[config.mk]
export PLATFORM = asap7
export DESIGN_NAME = product_accumulator
export DESIGN_NICKNAME = d
export VERILOG_FILES = /design/src/rtl/product_accumulator_pkg.sv /design/src/rtl/acc_sat_adder.sv /design/src/rtl/product_accumulator.sv
export SDC_FILE = /design/constraint.sdc
export NUM_CORES = 1
export LEC_CHECK = 0
export BUFFER_PORTS_ARGS = -buffer_cell BUFx2_ASAP7_75t_R
export CORE_AREA = 1 1 23.3 23.5
export CORNER = BC
export CTS_BUF_LIST = BUFx4_ASAP7_75t_R BUFx8_ASAP7_75t_R
export DETAILED_ROUTE_END_ITERATION = 7
export DIE_AREA = 0 0 24.3 24.5
export PLACE_DENSITY_LB_ADDON = 0.3
export SLEW_MARGIN = 20
export SYNTH_ARGS = -nofsm -noshare
export SYNTH_HDL_FRONTEND = slang
export SYNTH_SLANG_ARGS = --single-unit
[constraint.sdc]
# times in ps, capacitances in fF
create_clock -name clk -period 354 [get_ports clk]
set_input_delay 70.8 -clock clk [delete_from_list [all_inputs] [get_ports clk]]
set_output_delay 70.8 -clock clk [all_outputs]
set_load 5 [all_outputs]
[src/rtl/product_accumulator_pkg.sv]
// Shared defaults and FSM encodings for the product accumulate stage.
package product_accumulator_pkg;

    localparam int PA_PW = 32;
    localparam int PA_AW = 40;
    localparam int PA_CW = 16;

    localparam logic ST_IDLE   = 1'b0;
    localparam logic ST_ACTIVE = 1'b1;

endpackage

[src/rtl/acc_sat_adder.sv]
// Combinational AW-bit unsigned add with carry-out and optional clamp to all ones.
module acc_sat_adder
    import product_accumulator_pkg::*;
#(
    parameter int AW  = PA_AW,
    parameter bit SAT = 1'b1
) (
    input  logic [AW-1:0] a,
    input  logic [AW-1:0] b,
    output logic [AW-1:0] sum,
    output logic          ovf
);

    logic [AW:0] w_full;

    assign w_full = {1'b0, a} + {1'b0, b};

    // Carry-out is the overflow; clamp only when saturation is enabled.
    always_comb begin
        ovf = w_full[AW];
        if (SAT && w_full[AW]) begin
            sum = '1;
        end else begin
            sum = w_full[AW-1:0];
        end
    end

endmodule

[src/rtl/product_accumulator.sv]
// Frame accumulator for multiplier products: sums in_first..in_last beats into one
// registered result with sticky overflow and saturating beat count.
module product_accumulator
    import product_accumulator_pkg::*;
#(
    parameter int PW  = PA_PW,
    parameter int AW  = PA_AW,
    parameter int CW  = PA_CW,
    parameter bit SAT = 1'b1
) (
    input  logic          clk,
    input  logic          rst_n,
    input  logic          in_valid,
    output logic          in_ready,
    input  logic [PW-1:0] in_prod,
    input  logic          in_first,
    input  logic          in_last,
    output logic          out_valid,
    input  logic          out_ready,
    output logic [AW-1:0] out_acc,
    output logic          out_ovf,
    output logic [CW-1:0] out_count,
    output logic          frame_drop
);

    logic          r_state;
    logic [AW-1:0] r_acc;
    logic [CW-1:0] r_cnt;
    logic          r_ovf;
    logic          r_out_valid;
    logic [AW-1:0] r_out_acc;
    logic          r_out_ovf;
    logic [CW-1:0] r_out_count;
    logic          r_frame_drop;

    logic          w_accept;
    logic          w_start;
    logic [AW-1:0] w_prod;
    logic [AW-1:0] w_sum;
    logic          w_add_ovf;
    logic [AW-1:0] w_acc_nxt;
    logic [CW-1:0] w_cnt_nxt;
    logic          w_ovf_nxt;

    assign in_ready = !r_out_valid || out_ready;
    assign w_accept = in_valid && in_ready;
    assign w_prod   = AW'(in_prod);
    // Any beat arriving with no frame open starts one, whatever in_first says.
    assign w_start  = (r_state == ST_IDLE) || in_first;

    acc_sat_adder #(
        .AW  (AW),
        .SAT (SAT)
    ) u_add (
        .a   (r_acc),
        .b   (w_prod),
        .sum (w_sum),
        .ovf (w_add_ovf)
    );

    // Running-frame values including the beat currently offered.
    always_comb begin
        w_acc_nxt = r_acc;
        w_cnt_nxt = r_cnt;
        w_ovf_nxt = r_ovf;
        if (w_start) begin
            w_acc_nxt = w_prod;
            w_cnt_nxt = CW'(1'b1);
            w_ovf_nxt = 1'b0;
        end else begin
            w_acc_nxt = w_sum;
            w_ovf_nxt = r_ovf || w_add_ovf;
            if (r_cnt == '1) begin
                w_cnt_nxt = r_cnt;
            end else begin
                w_cnt_nxt = r_cnt + CW'(1'b1);
            end
        end
    end

    // Frame state, accumulator registers and the abandoned-frame pulse.
    always_ff @(posedge clk or negedge rst_n) begin
        if (!rst_n) begin
            r_state      <= ST_IDLE;
            r_acc        <= '0;
            r_cnt        <= '0;
            r_ovf        <= 1'b0;
            r_frame_drop <= 1'b0;
        end else begin
            r_frame_drop <= w_accept && in_first && (r_state == ST_ACTIVE);
            if (w_accept) begin
                r_acc <= w_acc_nxt;
                r_cnt <= w_cnt_nxt;
                r_ovf <= w_ovf_nxt;
                if (in_last) begin
                    r_state <= ST_IDLE;
                end else begin
                    r_state <= ST_ACTIVE;
                end
            end else begin
                r_state <= r_state;
            end
        end
    end

    // Single-entry result register; a reload wins over a same-cycle handshake.
    always_ff @(posedge clk or negedge rst_n) begin
        if (!rst_n) begin
            r_out_valid <= 1'b0;
            r_out_acc   <= '0;
            r_out_ovf   <= 1'b0;
            r_out_count <= '0;
        end else if (w_accept && in_last) begin
            r_out_valid <= 1'b1;
            r_out_acc   <= w_acc_nxt;
            r_out_ovf   <= w_ovf_nxt;
            r_out_count <= w_cnt_nxt;
        end else if (out_ready) begin
            r_out_valid <= 1'b0;
        end else begin
            r_out_valid <= r_out_valid;
        end
    end

    assign out_valid  = r_out_valid;
    assign out_acc    = r_out_acc;
    assign out_ovf    = r_out_ovf;
    assign out_count  = r_out_count;
    assign frame_drop = r_frame_drop;

endmodule

==> impl_metrics.json, run 1 <==
{
  "outcome": "complete, no violations",
  "cp.required_ps": 389,
  "multi_input_area_sq_um": 90.8,
  "max_freq_mhz": 3020,
  "start_kind": "register",
  "hold_viol": 0,
  "max_slew.worst_pin.slew_ps": 143,
  "r2r-start": "r_acc[0]",
  "postLayoutCoreUtil": 0.334,
  "r2r_cells": 12,
  "drive_above_1_share": 0.394,
  "drtAntennaViolNets": 0,
  "m4_usage": 0.0206,
  "die_w_microns": 24.3,
  "period_needed_ps": 331,
  "worst-path-max-fanout": 20,
  "p_total_mw": 2.57,
  "combPwrFrac": 0.566,
  "nets": 1380,
  "die_y_microns": 24.5,
  "syn_area_per_cell_sq_um": 0.129,
  "pwr-share-seq": 0.247,
  "clk_latency_ps": 50,
  "reg2reg_to": "out_acc[22]",
  "path_clk_slew_ps": 12,
  "cts-htree-levels": 4,
  "timing.final.ws_setup_ps": 23.0,
  "p_sw_mw": 1.07,
  "final_cell_count_no_fill": 1520,
  "cts_tree": "built",
  "numCtsBuffers": 17,
  "netlist_area_sq_um": 147,
  "ir_worst_vdd_mv": 4.76,
  "area_delta_synth_final_pct": 13.1,
  "ctsHoldBuffers": 0,
  "internal_power_mw": 1.50,
  "crit_path_top_delay_cell": "DFFASRHQNx1",
  "grt_overflow": 0,
  "regArea_sq_um": 44.4,
  "skew_ps": 4.40,
  "vias": 11600,
  "swShare": 0.417,
  "drtIter0Drc": 322,
  "slew_violations": 0,
  "vias_per_cell": 7.62,
  "ios": 98,
  "ys_ff_latch": 117,
  "place_inst": 1488,
  "m2_length_microns": 1580,
  "rrSetupSlack_ps": 23,
  "m4WireLength_microns": 308,
  "netlist_instances": 1142,
  "grt_max_degree": 59,
  "core_sq_um": 499,
  "cp_cell_sequence": "INVx1, NAND2x1, FAx1, MAJx2, OA21x2, AO221x2, AO211x2, AND4x2, OR3x1, BUFx6f, AO211x2, AND3x2",
  "async_reset_ff_frac": 1.00,
  "cts.sinks": 117,
  "slowest_delay_ps": 47,
  "fillers": 2400,
  "gp_congestion": 0.571,
  "port_buffers": 97,
  "drt-pass1-iter-count": 4,
  "synth.distinct_cells": 50,
  "rows": 83,
  "drc": 0,
  "synth-main-ff-cell": "DFFASRHQNx1",
  "power_frac_clock": 0.187,
  "finalSetupTns_ps": 0,
  "root_buffer": "BUFx8",
  "grtUsagem2": 0.186,
  "cp.arrival_ps": 366,
  "worst_setup_path_end_kind": "register",
  "dp_worst_setup_slack_ps": 8.47,
  "grt_pass1_wl_microns": 5920,
  "track_usage": 0.0804,
  "drt_wl_total_microns": 3930,
  "die_area_sq_um": 595,
  "grt_pass1_vias": 10600,
  "p_leak_nw": 92.6,
  "grt_util_m3": 0.163,
  "worst-setup-path-type": "register to register",
  "wl_per_cell_microns": 2.58,
  "crit_path_frequent_cell": "AO211x2",
  "cts_max_path_buffers": 2,
  "start_util": 0.295,
  "power_density_mw_per_mm2": 15400,
  "wl_m3_microns": 1920,
  "cts_resized": 0,
  "synth_warnings": 1,
  "setup_violations": 0,
  "path_delay_family": "compound AO/OA/AOI/OAI gates",
  "rsz0062_at_grt": "no",
  "crit_buf_inv": 2,
  "post-cts-setup-buffer-count": 0,
  "n_antenna_cell": 0,
  "max_slew_margin": 0.553,
  "gr-max-usage-layer": "M2",
  "hp-class": "input pin to async pin",
  "ys_seq_area_frac": 0.301,
  "hpwlAfterDp_microns": 2960,
  "period_share": 0.935,
  "drv_cap": 0
}
==> cell type report <==
| cell class | count | share of cell area |
|---|---|---|
| Sequential cell | 117 | 0.266 |
| Inverter | 130 | 0.0345 |
| Multi-Input combinational cell | 819 | 0.545 |
| Tie cell | 117 | 0.0307 |
| Tap cell | 166 | 0.0291 |
| Clock buffer | 20 | 0.0197 |
| Clock inverter | 12 | 0.00578 |
| Timing Repair Buffer | 139 | 0.0685 |
==> Yosys cell counts (3+ instances only) <==
library cell	instances	share of area
AO22x1	15	0.013
AND3x1	47	0.028
AO21x2	9	0.0062
NAND2x1	69	0.041
XNOR2x2	54	0.059
XNOR2x1	3	0.0036
BUFx3	9	0.0053
OR5x1	17	0.013
AND3x2	4	0.0028
DFFASRHQNx1	117	0.30
OA211x2	39	0.031
AO21x1	83	0.049
AO22x2	3	0.0030
XOR2x2	4	0.0044
AND4x1	6	0.0042
OA21x2	71	0.049
AO32x1	20	0.016
OAI22x1	11	0.011
AO221x1	12	0.012
AOI211x1	6	0.0071
AND2x2	96	0.057
AOI22x1	7	0.0069
BUFx12f	3	0.0053
BUFx2	60	0.030
OAI21x1	16	0.013
NAND3x1	8	0.0087
BUFx6f	3	0.0030
OR3x1	46	0.027
AOI21x1	23	0.018
OA22x2	11	0.011
INVx1	127	0.038
OR2x2	30	0.018
MAJx2	8	0.0071
NOR2x1	21	0.012
NOR3x1	10	0.011
AO211x2	5	0.0079
OR4x1	37	0.026
OA31x2	15	0.022
==> cells in the final DEF, fill, tap and decap left out, types with 5 or more instances in the layout <==
master | Yosys | routed
OR3x1 | 46 | 46
AO21x1 | 83 | 83
AOI211x1 | 6 | 6
BUFx3 | 9 | 32
OA22x2 | 11 | 11
AOI22x1 | 7 | 7
INVx1 | 127 | 127
MAJx2 | 8 | 8
NAND3x1 | 8 | 8
OA211x2 | 39 | 39
INVx2 | 2 | 6
TIEHIx1 | 1 | 117
AO32x1 | 20 | 20
AO21x2 | 9 | 9
AOI21x1 | 23 | 23
OR4x1 | 37 | 37
OA21x2 | 71 | 71
OR2x2 | 30 | 30
NOR3x1 | 10 | 10
NAND2x1 | 69 | 67
BUFx8 | 0 | 17
XNOR2x2 | 54 | 54
OAI22x1 | 11 | 11
AND3x1 | 47 | 47
OA31x2 | 15 | 15
OR5x1 | 17 | 17
OAI21x1 | 16 | 16
AND4x1 | 6 | 6
BUFx6f | 3 | 11
BUFx2 | 60 | 96
AO211x2 | 5 | 5
DFFASRHQNx1 | 117 | 117
NOR2x1 | 21 | 21
AO22x1 | 15 | 15
AND2x2 | 96 | 96
AO221x1 | 12 | 12
==> worst max path at each step <==
| stage | from | to | depth (start not counted) |
|---|---|---|---|
| final | r_acc[0] | out_acc[22] | 12 |
| after global routing | r_acc[0] | out_acc[22] | 12 |
| after CTS | r_acc[0] | out_acc[22] | 12 |
| after detailed placement | in_prod[0] | out_acc[22] | 12 |
| after global placement | in_prod[0] | out_acc[22] | 12 |
| after floorplan | in_prod[1] | out_acc[17] | 12 |
==> per-stage QoR <==
step           hold slack, ps  cell area (sq um)
2_1_floorplan            36.9                152
3_3_place_gp             37.9                162
3_5_place_dp             38.8                162
4_1_cts                  28.8                166
5_1_grt                  28.8                166
6_report                 28.9                166
==> per-layer routing <==
layer,vias to the layer above,share of wire
M2,6608,0.40
M6,0,0
M3,570,0.49
M4,90,0.078
M7,-,0
M1,4320,-
M5,0,0.030
==> power by group through the flow <==
stage               logic [mW]  clock network, mW  registers, mW
floorplan                 1.24                  0          0.622
global placement          1.45                  0          0.641
detailed placement        1.45                  0          0.641
CTS                       1.46              0.488          0.633
global route              1.52              0.504          0.640
finish                    1.45              0.480          0.633
==> cell families after synthesis <==
logic type	after synthesis	share of synthesized area
adders and majority gates	9	0.00852
DFF	117	0.301
buffers and inverters	205	0.0824
AOI/OAI and AO/OA	354	0.288
other	1	0.000297
and+or+nand+nor	395	0.253
xor gates and xnor gates	61	0.0668
==> registers in the layout (all words and copies together) (netlist names), 16 cells and up <==
name and cells:
out_count 16, r_cnt 16, out_acc 40, r_acc 40
Power figures use the tool's default switching activity.
==> run 2, diff against run 1 <==
--- a/config.mk
+++ b/config.mk
@@ -11,7 +11,7 @@
 export CTS_BUF_LIST = BUFx4_ASAP7_75t_R BUFx8_ASAP7_75t_R
 export DETAILED_ROUTE_END_ITERATION = 7
 export DIE_AREA = 0 0 24.3 24.5
-export PLACE_DENSITY_LB_ADDON = 0.3
+export REMOVE_ABC_BUFFERS = 1
 export SLEW_MARGIN = 20
 export SYNTH_ARGS = -nofsm -noshare
 export SYNTH_HDL_FRONTEND = slang
==> impl_metrics.json, run 2 (synthesized netlist as in run 1, its figures left out) <==
{
  "timing.final.ws_setup_ps": 18.5,
  "crit_path_start": "r_acc[0]",
  "grt_pass1_vias": 10500,
  "layout_common_cells": "INVx1, DFFASRHQNx1, TIEHIx1, AND2x2, BUFx2",
  "vias_per_cell": 7.76,
  "vias": 11800,
  "root_buffer": "BUFx8",
  "numCtsBuffers": 17,
  "die_y_microns": 24.5,
  "crit_buf_inv": 2,
  "core_sq_um": 499,
  "post-cts-setup-buffer-count": 0,
  "hpwlAfterDp_microns": 2850,
  "r2r_cells": 12,
  "track_usage": 0.0785,
  "dp_worst_setup_slack_ps": -1.23,
  "drt-pass1-iter-count": 4,
  "wl_per_cell_microns": 2.55,
  "m2_length_microns": 1520,
  "cp_cell_sequence": "INVx1, NAND2x1, FAx1, MAJx2, OA21x2, AO221x2, AO211x2, AND4x2, OR3x1, BUFx6f, OA31x2, OA21x2",
  "drtIter0Drc": 272,
  "gp_congestion": 0.596,
  "start_util": 0.295,
  "ctsHoldBuffers": 0,
  "pwr-share-seq": 0.246,
  "r2r-start": "r_acc[0]",
  "crit_path_frequent_cell": "OA21x2",
  "grt_overflow": 0,
  "n_antenna_cell": 0,
  "clk_latency_ps": 52,
  "area_delta_synth_final_pct": 13.3,
  "path_delay_family": "compound AO/OA/AOI/OAI gates",
  "die_area_sq_um": 595,
  "nets": 1378,
  "ios": 98,
  "drtAntennaViolNets": 0,
  "cts-htree-levels": 4,
  "hp-class": "input pin to async pin",
  "cts_max_path_buffers": 2,
  "cp.required_ps": 389,
  "p_sw_mw": 1.08,
  "max_freq_mhz": 2980,
  "hold_viol": 0,
  "worst_setup_path_end_kind": "register",
  "cts_resized": 0,
  "grt_max_degree": 80,
  "max_slew.worst_pin.slew_ps": 235,
  "worst-path-max-fanout": 19,
  "swShare": 0.420,
  "start_kind": "register",
  "max_slew_margin": 0.264,
  "port_buffers": 97,
  "drt_wl_total_microns": 3880,
  "grt_pass1_wl_microns": 5830,
  "setup_violations": 0,
  "path_clk_slew_ps": 12,
  "power_frac_clock": 0.195,
  "worst-setup-path-type": "register to register",
  "final_cell_count_no_fill": 1518,
  "internal_power_mw": 1.50,
  "rrSetupSlack_ps": 18,
  "drive_above_1_share": 0.393,
  "reg2reg_to": "out_acc[21]",
  "cts.sinks": 117,
  "slew_violations": 0,
  "period_share": 0.948,
  "power_density_mw_per_mm2": 15500,
  "drc": 0,
  "crit_path_top_delay_cell": "DFFASRHQNx1",
  "p_total_mw": 2.58,
  "m4WireLength_microns": 369,
  "wl_m3_microns": 1890,
  "drv_cap": 0,
  "cp.arrival_ps": 371,
  "place_inst": 1486,
  "rsz0062_at_grt": "no",
  "rows": 83,
  "final_common_cell": "INVx1",
  "ir_worst_vdd_mv": 4.40,
  "cts_tree": "built",
  "slowest_delay_ps": 46,
  "combPwrFrac": 0.558,
  "period_needed_ps": 336,
  "outcome": "complete, no violations",
  "die_w_microns": 24.3,
  "p_leak_nw": 92.7,
  "skew_ps": 5.72
}
==> run 2: cell types whose count changed in the layout (fill, tap and decap cells not counted), sizes merged <==
cell / change
BUF: -3
CKINVDC: +2
INV: -1
==> run 2: metal layers <==
layer	vias to the layer above	global-route usage	part of all wire
M6	0	0	0
M7	-	0	0
M2	6711	0.184	0.39
M4	76	0.0235	0.095
M5	0	0.0170	0.024
M1	4316	-	-
M3	683	0.158	0.49
==> run 2: how the worst max path moves through the flow <==
| stage | to | depth (start not counted) |
|---|---|---|
| 5_1_grt | r_acc[15] | 12 |
| 6_report | out_acc[21] | 12 |
| 2_1_floorplan | out_acc[29] | 6 |
| 3_5_place_dp | r_acc[15] | 12 |
| 4_1_cts | r_acc[15] | 12 |
| 3_3_place_gp | out_acc[15] | 12 |
==> run 2: area by class of cell <==
type	instances	area [sq um]
Clock inverter	13	1.59
Inverter	130	5.74
Timing Repair Buffer	137	11.1
Multi-Input combinational cell	819	90.8
Tie cell	117	5.12
Clock buffer	19	3.25
Tap cell	166	4.84
Fill cell	2395	332
Sequential cell	117	44.4
==> run 2: stage by stage <==
step	setup TNS, ps	hold slack [ps]	cell area [sq um]	util
6_report	0	25.4	167	0.335
5_1_grt	0	26.7	167	0.335
4_1_cts	0	28.9	167	0.335
3_5_place_dp	-3.16	38.5	162	0.325
3_3_place_gp	0	38.3	162	0.325
2_1_floorplan	-4659	36.9	146	-
==> run 2: power groups by stage <==
stage                     logic [mW]  registers [mW]  clock network, mW
after floorplan                 1.20           0.636                  0
after global placement          1.43           0.644                  0
after detailed placement        1.44           0.644                  0
after CTS                       1.44           0.636              0.509
after global routing            1.50           0.643              0.527
final                           1.44           0.636              0.503
==> run 3, diff against run 2 <==
==> constraint.sdc (replaced) <==
# times in ps, capacitances in fF
create_clock -name clk -period 296 [get_ports clk]
set_input_delay 59.2 -clock clk [delete_from_list [all_inputs] [get_ports clk]]
set_output_delay 59.2 -clock clk [all_outputs]
set_load 5 [all_outputs]
==> impl_metrics.json, run 3 (synthesized netlist as in run 1, its figures left out) <==
{
  "grt_max_degree": 59,
  "grt_pass1_vias": 11200,
  "path_depth": 12,
  "nets": 1513,
  "numCtsBuffers": 17,
  "crit_path_top_delay_cell": "DFFASRHQNx1",
  "port_buffers": 97,
  "grtUsagem2": 0.199,
  "final_cell_count_no_fill": 1652,
  "track_usage": 0.0840,
  "place_inst": 1606,
  "period_needed_ps": 313,
  "slowest_delay_ps": 46,
  "ios": 98,
  "grt_pass1_wl_microns": 6210,
  "vias_per_cell": 7.56,
  "p_leak_nw": 106,
  "cts-htree-levels": 4,
  "worst_setup_path_end_kind": "register",
  "outcome": "finished, violations left",
  "die_w_microns": 24.3,
  "drtAntennaViolNets": 0,
  "start_kind": "register",
  "wl_per_cell_microns": 2.52,
  "gr-max-usage-layer": "M2",
  "reg2reg_to": "r_acc[33]",
  "rrSetupSlack_ps": -17,
  "fillers": 2403,
  "core_sq_um": 499,
  "ir_worst_vdd_mv": 3.98,
  "period_share": 1.06,
  "die_y_microns": 24.5,
  "root_buffer": "BUFx8",
  "hold_viol": 0,
  "max_slew_margin": 0.721,
  "slew_violations": 0,
  "drive_above_1_share": 0.454,
  "rows": 83,
  "worst-path-max-fanout": 7,
  "skew_ps": 5.13,
  "cts_tree": "built",
  "cts_max_path_buffers": 2,
  "die_area_sq_um": 595,
  "ctsHoldBuffers": 0,
  "start_util": 0.295,
  "grt_overflow": 0,
  "path_clk_slew_ps": 13,
  "hpwlAfterDp_microns": 3070,
  "drt_wl_total_microns": 4160,
  "layout_common_cells": "BUFx3, INVx1, DFFASRHQNx1, TIEHIx1",
  "postLayoutCoreUtil": 0.361,
  "fin_area_sq_um": 180,
  "vias": 12500,
  "drtIter0Drc": 279,
  "n_antenna_cell": 0,
  "holdWs_ps": 11.3,
  "drv_cap": 0,
  "worst-setup-path-type": "register to register",
  "cts.sinks": 117,
  "final_common_cell": "BUFx3",
  "cp_cell_sequence": "INVx2, NAND2x2, FAx1, MAJx2, OA21x2, AO221x2, AO211x2, AND4x2, BUFx6f, OR2x6, OA21x2, OA222x2",
  "m4_usage": 0.0233,
  "path_delay_family": "compound AO/OA/AOI/OAI gates",
  "grt_util_m3": 0.169,
  "power_density_mw_per_mm2": 18200,
  "area_delta_synth_final_pct": 22.2,
  "timing.final.ws_setup_ps": -16.9,
  "hp-class": "input pin to async pin",
  "r2r-start": "r_acc[0]",
  "p_total_mw": 3.28,
  "cp.required_ps": 330,
  "gp_congestion": 0.586,
  "finalSetupTns_ps": -856,
  "crit_path_frequent_cell": "OA21x2",
  "max_slew.worst_pin.slew_ps": 89.4,
  "crit_path_start": "r_acc[0]",
  "crit_path_end": "r_acc[33]",
  "place_area_sq_um": 173,
  "rsz0062_at_grt": "yes",
  "drt-pass1-iter-count": 4,
  "drc": 0,
  "dp_worst_setup_slack_ps": -41.7,
  "violations": "negative setup slack",
  "setup_violations": 78,
  "crit_buf_inv": 2,
  "r2r_cells": 12,
  "clk_latency_ps": 51,
  "cp.arrival_ps": 347,
  "max_freq_mhz": 3200
}
==> run 3: power by group <==
| part | internal [mW] | switching (mW) |
|---|---|---|
| Clock | 0.297 | 0.282 |
| Combinational | 0.997 | 0.981 |
| Sequential | 0.641 | 0.0823 |
==> run 3: final cells by class <==
cell class                 instances  area [sq um]  area share
multi-input combinational        822          91.9       0.511
sequential                       117          44.4       0.247
timing repair buffer             269          23.8       0.132
inverter                         130          5.76      0.0320
tie                              117          5.12      0.0284
tap                              166          4.84      0.0269
clock buffer                      19          3.18      0.0177
clock inverter                    12         0.991     0.00551
==> run 3: metal layers <==
metal	routed length, microns	share of wire	vias to the layer above
M1	-	-	4585
M2	1650	0.40	7085
M3	2020	0.49	736
M4	383	0.092	77
M5	108	0.026	0
M6	0	0	0
M7	0	0	-
==> run 3: repair_timing <==
item,4_1_cts,5_1_grt
endpoints found under the setup margin,82,82
setup buffers,4,4
gates cloned,6,1
gates resized for setup,21,7
pin swaps,43,36
==> run 3: worst min path at each step <==
stage               start          to  slack (ps)
2_1_floorplan  out_acc[0]  out_acc[0]          37
3_3_place_gp   out_acc[0]  out_acc[0]          39
3_5_place_dp   out_acc[0]  out_acc[0]          38
4_1_cts             rst_n  out_acc[6]          11
5_1_grt             rst_n  out_acc[6]           9
6_report            rst_n  out_acc[6]          11
